### src/rtl/seq_mul.sv
// Sequential radix-2 shift-add multiplier: one multiplier bit per cycle on operand
// magnitudes, with the sign applied to the final 2*WIDTH-bit result.
module seq_mul #(
    parameter int WIDTH = 8
) (
    input  logic                 clk,
    input  logic                 rst_n,
    input  logic                 start,
    input  logic                 signed_mode,
    input  logic [WIDTH-1:0]     a,
    input  logic [WIDTH-1:0]     b,
    output logic                 busy,
    output logic                 done,
    output logic [2*WIDTH-1:0]   product
);

    localparam int CNT_W = $clog2(WIDTH);

    typedef enum logic [1:0] {
        IDLE,
        CALC,
        DONE
    } state_t;

    state_t state, state_next;

    logic [2*WIDTH-1:0] mcand_sh;
    logic [2*WIDTH-1:0] acc;
    logic [2*WIDTH-1:0] acc_next;
    logic [WIDTH-1:0]   mplier;
    logic               neg;
    logic [CNT_W-1:0]   cnt;
    logic               last_step;

    // Magnitude as unsigned WIDTH bits; the most-negative value maps to 2^(WIDTH-1).
    function automatic logic [WIDTH-1:0] magnitude(input logic [WIDTH-1:0] v,
                                                   input logic is_signed);
        return (is_signed && v[WIDTH-1]) ? (~v + WIDTH'(1)) : v;
    endfunction

    // Two's-complement negation leaves zero at zero.
    function automatic logic [2*WIDTH-1:0] apply_sign(input logic [2*WIDTH-1:0] m,
                                                      input logic negate);
        return negate ? (~m + (2*WIDTH)'(1)) : m;
    endfunction

    assign last_step = (cnt == CNT_W'(WIDTH - 1));
    assign acc_next  = acc + (mplier[0] ? mcand_sh : '0);

    always_comb begin
        state_next = state;
        busy       = 1'b0;
        done       = 1'b0;
        case (state)
            IDLE: begin
                if (start) state_next = CALC;
            end
            CALC: begin
                busy = 1'b1;
                if (last_step) state_next = DONE;
            end
            DONE: begin
                done       = 1'b1;
                state_next = start ? CALC : IDLE;
            end
            default: state_next = IDLE;
        endcase
    end

    always_ff @(posedge clk) begin
        if (!rst_n) state <= IDLE;
        else        state <= state_next;
    end

    always_ff @(posedge clk) begin
        if (!rst_n) begin
            mcand_sh <= '0;
            mplier   <= '0;
            neg      <= 1'b0;
            cnt      <= '0;
            acc      <= '0;
            product  <= '0;
        end else begin
            case (state)
                IDLE, DONE: begin
                    if (start) begin
                        mcand_sh <= {{WIDTH{1'b0}}, magnitude(a, signed_mode)};
                        mplier   <= magnitude(b, signed_mode);
                        neg      <= signed_mode & (a[WIDTH-1] ^ b[WIDTH-1]);
                        cnt      <= '0;
                        acc      <= '0;
                    end
                end
                CALC: begin
                    // Final step folds the last partial product straight into the result.
                    acc      <= acc_next;
                    mcand_sh <= mcand_sh << 1;
                    mplier   <= mplier >> 1;
                    cnt      <= cnt + CNT_W'(1);
                    if (last_step) product <= apply_sign(acc_next, neg);
                end
                default: ;
            endcase
        end
    end

endmodule

### config.mk
export PLATFORM = ihp-sg13g2
export DESIGN_NAME = seq_mul
export DESIGN_NICKNAME = d
export VERILOG_FILES = /design/src/rtl/seq_mul.sv
export SDC_FILE = /design/constraint.sdc
export NUM_CORES = 1
export LEC_CHECK = 0
export ABC_CLOCK_PERIOD_IN_PS = 2000
export BUFFER_PORTS_ARGS = -buffer_cell sg13g2_buf_2
export CAP_MARGIN = 10
export CORE_ASPECT_RATIO = 1.2
export CORE_MARGIN = 22
export CORE_UTILIZATION = 45
export DETAILED_ROUTE_END_ITERATION = 10
export PLACE_DENSITY = 0.67
export SETUP_SLACK_MARGIN = 0.02
export SLEW_MARGIN = 0
export SYNTH_ARGS = -nofsm -noshare
export SYNTH_HDL_FRONTEND = slang
export SYNTH_SLANG_ARGS = --single-unit
### constraint.sdc
create_clock -name clk -period 2 [get_ports clk]
set_input_delay 0.4 -clock clk [delete_from_list [all_inputs] [get_ports clk]]
set_output_delay 0.4 -clock clk [all_outputs]
set_load 0.05 [all_outputs]
After elaboration in Yosys (flattened, before gate mapping)
Cells that the tools add are included.
{"block": "word_totals", "mem_bits_ro": 0, "memories": 0, "latch_bits": 0, "output_inout_bits": 18, "ff_bits": 62, "inputBits": 20, "word_cells": 50, "ram_bits": 0}
{"block": "op_classes", "bitwise": 5, "reduce_logical": 9, "n_shift": 0, "order_cmp": 0, "mul": 0, "n_div": 0, "n_addsub": 5, "n_mux": 18, "n_eq_ne": 6}
{"cell": "16-bit 2-to-1 mux", "n": 4}
{"cell": "16-bit case mux with 2 select lines", "n": 2}
{"cell": "8-bit 2-to-1 mux", "n": 3}
{"cell": "16-bit by 1-bit adder with 16-bit output (second input constant)", "n": 1}
{"cell": "16-bit adder", "n": 1}
{"cell": "8-bit by 1-bit adder with 8-bit output (second input constant)", "n": 2}
{"cell": "16-bit inverter", "n": 1}
{"cell": "8-bit inverter", "n": 2}
{"cell": "8-bit case mux with 2 select lines", "n": 1}
{"cell": "2-bit AND reduction", "n": 4}
{"cell": "2-bit inequality test (second input constant)", "n": 3}
{"cell": "2-bit case mux with 3 select lines", "n": 1}
{"cell": "3-bit case mux with 2 select lines", "n": 1}
{"cell": "2-bit 2-to-1 mux", "n": 2}
{"cell": "3-bit by 1-bit adder with 3-bit output (second input constant)", "n": 1}
{"cell": "3-bit equality test (second input constant)", "n": 1}
{"cell": "1-bit 2-to-1 mux", "n": 3}
{"cell": "3-bit 2-to-1 mux", "n": 1}
{"cell": "2-bit by 1-bit equality test with 1-bit output (second input constant)", "n": 1}
{"cell": "2-bit equality test (second input constant)", "n": 1}
{"cell": "1-bit logical AND", "n": 2}
{"cell": "2-bit logical NOT", "n": 1}
{"cell": "2-bit nonzero test", "n": 1}
{"cell": "2-bit OR reduction", "n": 1}
{"cell": "2 further kinds", "n": 2}

Logic depth before layout (Yosys ltp)
Gate-level depths: netlist (run 1).
{"block": "logic_depth", "word_depth": 5, "ltp_mapped": 15, "ltp_nobuf": 11}

Least setup slack after synthesis (run 1)
Ideal clock, no wire load.
{"block": "synth_timing", "path_type": "flip-flop to flip-flop", "start": "register acc[1]", "end": "register product[14]", "stages_incl_launch_ff": 15, "n_path_buf": 3, "arrival_time_ps": 1919, "period_less_slack_ps": 2052, "required_time_ps": 1868, "path_slack_ps": -52, "setup_ps": 132, "path_cell_list": "dfrbpq_1 buf_16 a22oi_1 buf_4 nor4_2 nor4_2 or3_1 a221oi_1 nand4_1 o21ai_1 nand4_1 buf_4 nor3_2 or3_1 nand4_1"}
{"block": "synth_between", "elab_chain_len": 4}
{"item": "start: declaration", "line": "28", "source": "logic [2*WIDTH-1:0] acc;"}
{"item": "start signal: assignment", "line": "96", "source": "acc <= acc_next;"}
{"item": "16-bit adder (*)", "line": "48", "source": "assign acc_next = acc + (mplier[0] ? mcand_sh : '0);"}
{"item": "16-bit inverter", "line": "44", "source": "return negate ? (~m + (2*WIDTH)'(1)) : m;"}
{"item": "16-bit by 1-bit adder with 16-bit output", "line": "44"}
{"item": "16-bit 2-to-1 mux (*)", "line": "44"}
{"item": "end signal: assignment", "line": "100", "source": "if (last_step) product <= apply_sign(acc_next, neg);"}
{"item": "end: declaration", "line": "14", "source": "output logic [2*WIDTH-1:0] product"}
Every way passes the cells marked *; elsewhere a longest branch is shown, timed or not.
A chain may end at the register's enable or synchronous reset.

Final worst setup path (run 1)
{"block": "layout_timing", "start": "register acc[0]", "end": "register product[12]"}
The elaborated chain is that of the path after synthesis.

==> metrics, run 1 <==
most frequent cells in the layout 140 x buf_1, 75 x nor2_1, 68 x nand2_1, 62 x tiehi, 53 x buf_2; Pwr Density 346 nW/um^2; Synth area leader dfrbpq_1; Internal Pwr Total between 3000 and 4000 uW; Congestion Overflow GR 0; design area 11,000 um^2; Final Max Tran Viols 0; Antenna Violating Nets Remaining 0; Clock Sinks 62; Least-Margin Pin Slew between 200 and 300 ps; DP Worst Slack -92.0 ps; Finished Core Util between 50% and 60%; Min Hold Slack 292 ps; combinational share of power between 7 and 8%; Rel. slew slack between 80% and 90%; RSZ-0062 raised after global routing yes; dpl cell area 9860 um^2; CP startpoint kind register; HPWL Detailed approximately 15,000 um; DR WL/cell around 22 um; # DRC 0; Crit path required time roughly 2200 ps; die area 33,300 um^2; Sw Pwr just over 700 uW; Crit Path Class register to register; post-synth top area share 35.3%; clock root cell buf_8; Mapped Cells roughly 640; WL Metal4 1250 um; Unique masters post-synth 34; Core Region between 15,000 and 20,000 um^2; post-route worst setup slack -110 ps; placed cell count 813; clock edge transition at the registers on the reported setup and hold paths ~30 ps; CTS H-tree lvls 4; Max clock buf depth 2; Final Hold Violating Endpoints 0; Leak 0.530 uW; die width between 150 and 200 um; fmax 0.474 GHz; DR WL Metal3 6840 um; diode count 0; tap cells 0; Metal2 wire length between 10,000 and 15,000 um; mean number of vias per cell between 5 and 6; vias in the first global route 4,819; fraction of layout cells with a size suffix above 1 around an eighth; Initial Util 46.4%; worst-path fanout max 4; Sw Ratio 18.6%; Final Setup Violations 4; Detailed Route Iter0 Violations between 300 and 400; crit path DAT around 2300 ps; max-fanout violation count 1; largest net degree at the start of global routing 17; Hold Crit Class register to register; CTS tree built; Vias approximately 5,000; count of buffers from port buffering 37; failing checks max-fanout violations, negative setup slack; power share of the clock group 47.1%; sequential power share 45.7%; average cell area after synthesis ~13 um^2; Clock Skew about 4.5 ps; io pins 38; Seq/Total Area, Yosys between 30% and 40%; worst skew pair latency 290 ps; main flop type after synthesis dfrbpq_1; Final nets between 800 and 900; min Tclk post-route roughly 2100 ps; Cell Area, Synth ~8600 um^2; RePlAce Congestion roughly 0.49; Worst VDD drop about 9 mV; status finished, violations left; MaxCap Viol Count 0; CP endpoint kind register; Die H approximately 200 um; CTS buffer count 17; # rows 39; Initial DRT Pass Iterations 5; yosys warns 1; part of the cycle the worst path needs 105%; commonest non-fill, non-tap cell in the layout buf_1; Layout area overhead 27.5%; global-route wire length before repair between 30,000 and 40,000 um; Post-Route WL between 15,000 and 20,000 um; Area contributors post-synth dfrbpq_1 35%, nor2_1 6.5%, a22oi_1 6.1%, nand2_1 5.7%, a21oi_1 5.5%; fin cells between 800 and 900; gr usage total under 10%; initial antenna violation count 0; Yosys reg bits 62
==> layer usage <==
layer	vias to the layer above	track usage (%)	share of wire (%)
Metal1	2634	-	-
Metal5	-	0	0.032
Metal2	2278	21.9	57
Metal4	4	0.240	6.6
Metal3	206	10.2	36
==> per-stage QoR <==
stage,TNS (ps),power (uW)
floorplan,-44.2,1910
global placement,-44.0,2000
detailed placement,-216,2010
CTS,0,3820
global route,-1570,3910
finish,-298,3790
==> synthesized netlist by cell type, drive strengths merged (18+ instances only) <==
master,n
dfrbpq,62
nor2,78
a21oi,52
nand3,18
o21ai,52
buf,60
xnor2,32
xor2,19
nand2,68
and2,19
inv,30
nor3,20
a22oi,48
==> power groups by stage <==
stage	sequential (uW)	clock (uW)	combinational, uW
2_1_floorplan	1740	0	176
3_3_place_gp	1750	0	256
3_5_place_dp	1750	0	261
4_1_cts	1730	1820	267
5_1_grt	1740	1870	302
6_report	1740	1790	271
==> state kept, by name, indices dropped and copies added (netlist names) <==
| name | cells |
|---|---|
| cnt | 3 |
| product | 16 |
| mcand_sh | 16 |
| acc | 16 |
| mplier | 8 |
| state | 2 |
| neg | 1 |
==> logic make-up (layout without fill, tap and decap cells) <==
group,count (synthesis),in the layout,share of synthesized area [%]
AND/OR/NAND/NOR,256,256,26.0
other,1,62,0.0844
flip-flops,62,62,35.3
multiplexers,4,4,0.844
AO/OA/AOI/OAI,177,177,21.0
buffers and inverters,90,249,8.16
XOR/XNOR,51,51,8.61
==> cell type report <==
cell class	count	area, um^2
multi-input combinational	488	4930
fill	1045	7570
sequential	62	3060
timing repair buffer	187	1510
clock buffer	30	844
clock inverter	2	10.9
inverter	30	165
tie	62	450
==> critical path: stages, from the launching register on <==
cell and delay (ps):
dfrbpq_1 190, a22oi_1 120, nor4_2 260, buf_1 150, nor4_2 60, or2_1 130, a21o_1 140, a221oi_1 170
xor2_1 180, nand4_1 140, buf_4 120, buf_1 80, nand2_1 50, xor2_1 120, a21oi_1 80
==> worst paths after layout <==
path | startpoint | to | slack, ps | cells past startpoint
setup reg to reg | acc[0] | product[12] | -110 | 14
hold / removal | product[9] | product[9] | 290 | 2
setup / recovery | acc[0] | product[12] | -110 | 14
hold reg to reg | product[9] | product[9] | 290 | 2
==> timing repair <==
item,4_1_cts,5_1_grt
setup buffers,13,8
endpoints found under the setup margin,4,11
gates cloned,0,0
resized for setup,24,12
hold buffers,0,0
pin swaps,23,25
Power figures use the tool's default switching activity.
==> run 2: changes to the inputs <==
- REMOVE_ABC_BUFFERS: default -> 1
==> metrics, run 2 (synthesis gave the netlist of run 1 again) <==
die width 170 um (unchanged); max-fanout violation count 1 (unchanged); Seq. cell area 3050 um^2 (-0.24%); DR WL Metal3 6860 um (+0.29%); failing checks max-fanout violations, negative setup slack; fraction of layout cells with a size suffix above 1 13.0% (+0.21 points); Metal2 wire length 10,600 um (-2.9%); die area 33,300 um^2 (unchanged); diode count 0 (unchanged); post-route worst setup slack -84.2 ps (+25.3 ps); Vias 5,157 (+0.68%); Hold-fix buffers, CTS 0 (unchanged); worst-path fanout max 6 (+2); Final Hold Violating Endpoints 0 (unchanged); FF-to-FF End product[13]; clock edge transition at the registers on the reported setup and hold paths 30 ps (about the same); Finished Core Util 59.6% (+0.41 points); Detailed Route Iter0 Violations 297 (-8.0%); # DRC 0 (unchanged); HPWL Detailed 14,800 um (+0.69%); CTS tree built; Clock Sinks 62 (unchanged); Crit. Startpoint acc[5]; Min Hold Slack 286 ps (-5.37 ps); R2R depth 15 (+1); Max clock buf depth 2 (unchanged); Leak 0.523 uW (-1.2%); CP endpoint kind register; WL Metal4 1360 um (+9.1%); Initial DRT Pass Iterations 4 (-1); Worst VDD drop 12.5 mV (+42%); min Tclk post-route 2080 ps (-25.3 ps); DR WL/cell 21.6 um (-2.0%); clock root cell buf_8; CTS buffer count 17 (unchanged); layout filler cell count 1,045 (unchanged); Post-Route WL 18,800 um (-0.97%); post-route setup TNS -258 ps (+39.9 ps); vias in the first global route 4,895 (+1.6%); Final Max Tran Viols 0 (unchanged); gr usage total 7.79% (+0.047 points); largest net degree at the start of global routing 17 (unchanged); mean number of vias per cell 5.93 (-0.36%); reg-to-reg startpoint acc[5]; commonest non-fill, non-tap cell in the layout buf_1; CTS H-tree lvls 4 (unchanged); Least-Margin Pin Slew 347 ps (+85.0 ps); count of buffers from port buffering 37 (unchanged); flop2flop setup slack -80 ps (+30 ps); CP endpoint product[13]; Hold Crit Class input port to register; # rows 39 (unchanged); global-route wire length before repair 30,300 um (+0.79%); Initial Util 46.4% (unchanged); Antenna Violating Nets Remaining 0 (unchanged); area used by multi-input combinational logic 4910 um^2 (-0.33%); Core Region 18,500 um^2 (unchanged); fmax 0.480 GHz (+1.2%); Crit path required time 2160 ps (about the same); CP startpoint kind register; part of the cycle the worst path needs 104% (-1.3 points); MaxCap Viol Count 0 (unchanged); RSZ-0062 raised after global routing yes; most frequent cells in the layout 139 x buf_1, 76 x nor2_1, 68 x nand2_1, 63 x buf_2, 62 x tiehi; dpl cell area 9930 um^2 (+0.70%); status finished, violations left; worst skew pair latency 300 ps (about the same); Regs by FF count acc x16, mcand_sh x16, product x16; Congestion Overflow GR 0 (unchanged); Die H 195 um (unchanged); Clock Skew 7.63 ps (+3.16 ps); crit path DAT 2250 ps (-30 ps); tap cells 0 (unchanged); Final Setup Violations 4 (unchanged); Pwr Density 332 nW/um^2 (-3.9%); RePlAce Congestion 0.517 (+4.6%); initial antenna violation count 0 (unchanged); design area 11,000 um^2 (+0.69%); Rel. slew slack 86.1% (-3.4 points); Final nets 890 (+2.5%); Crit Path Class register to register; io pins 38 (unchanged); Layout area overhead 28.4%
## run 2: worst min path at each step
stage | slack, ps | cells after the start | from | endpoint
3_3_place_gp | 280 | 2 | product[2] | product[2]
5_1_grt | 270 | 3 | rst_n | product[10]
3_5_place_dp | 290 | 2 | product[3] | product[3]
6_report | 290 | 3 | rst_n | product[10]
2_1_floorplan | 280 | 2 | mplier[7] | mplier[7]
4_1_cts | 260 | 3 | rst_n | product[10]
## run 2: through the flow
step / total power (uW) / setup WS [ps] / cells
2_1_floorplan: 1890 / -739 / 642
3_3_place_gp: 2000 / -70.7 / 822
3_5_place_dp: 2010 / -157 / 822
4_1_cts: 3690 / -55.4 / 864
5_1_grt: 3790 / -210 / 870
6_report: 3670 / -84.2 / 870
## run 2: layer usage
metal / share of wire, % / global-route usage (%)
Metal5: 0 / 0
Metal4: 7.2 / 0.507
Metal3: 36 / 10.3
Metal2: 56 / 21.6
## run 2: cell type report
class                   count  area share, %
clock buffers              17           6.78
flip-flops and latches     62           27.6
inverters                  30           1.48
clock inverters             2         0.0986
tie cells                  62           4.07
multi-input cells         488           44.5
repair buffers            209           15.5
## run 2: where the power goes
part / internal (uW) / total (uW) / switching, uW
Combinational: 103 / 277 / 174
Sequential: 1720 / 1730 / 16.1
Clock: 1200 / 1660 / 463
Total: 3020 / 3670 / 653
## run 2: what timing repair did
item | in CTS | in global routing
cloned | 0 | 0
setup endpoints to repair | 4 | 12
gates resized for setup | 21 | 16
endpoints found under the hold margin | 0 | 0
pin swaps | 31 | 20
setup buffers | 24 | 22
## run 2: critical path, cell delays in order, from the launching register on
cell	delay (ps)
dfrbpq_2	210
buf_2	100
nor2_1	50
a221oi_1	180
a22oi_1	160
nor3_2	180
o21ai_1	90
buf_2	110
buf_8	80
nor2_1	60
o21ai_1	70
a221oi_1	220
buf_2	180
buf_1	90
a221oi_1	70
a21oi_1	100
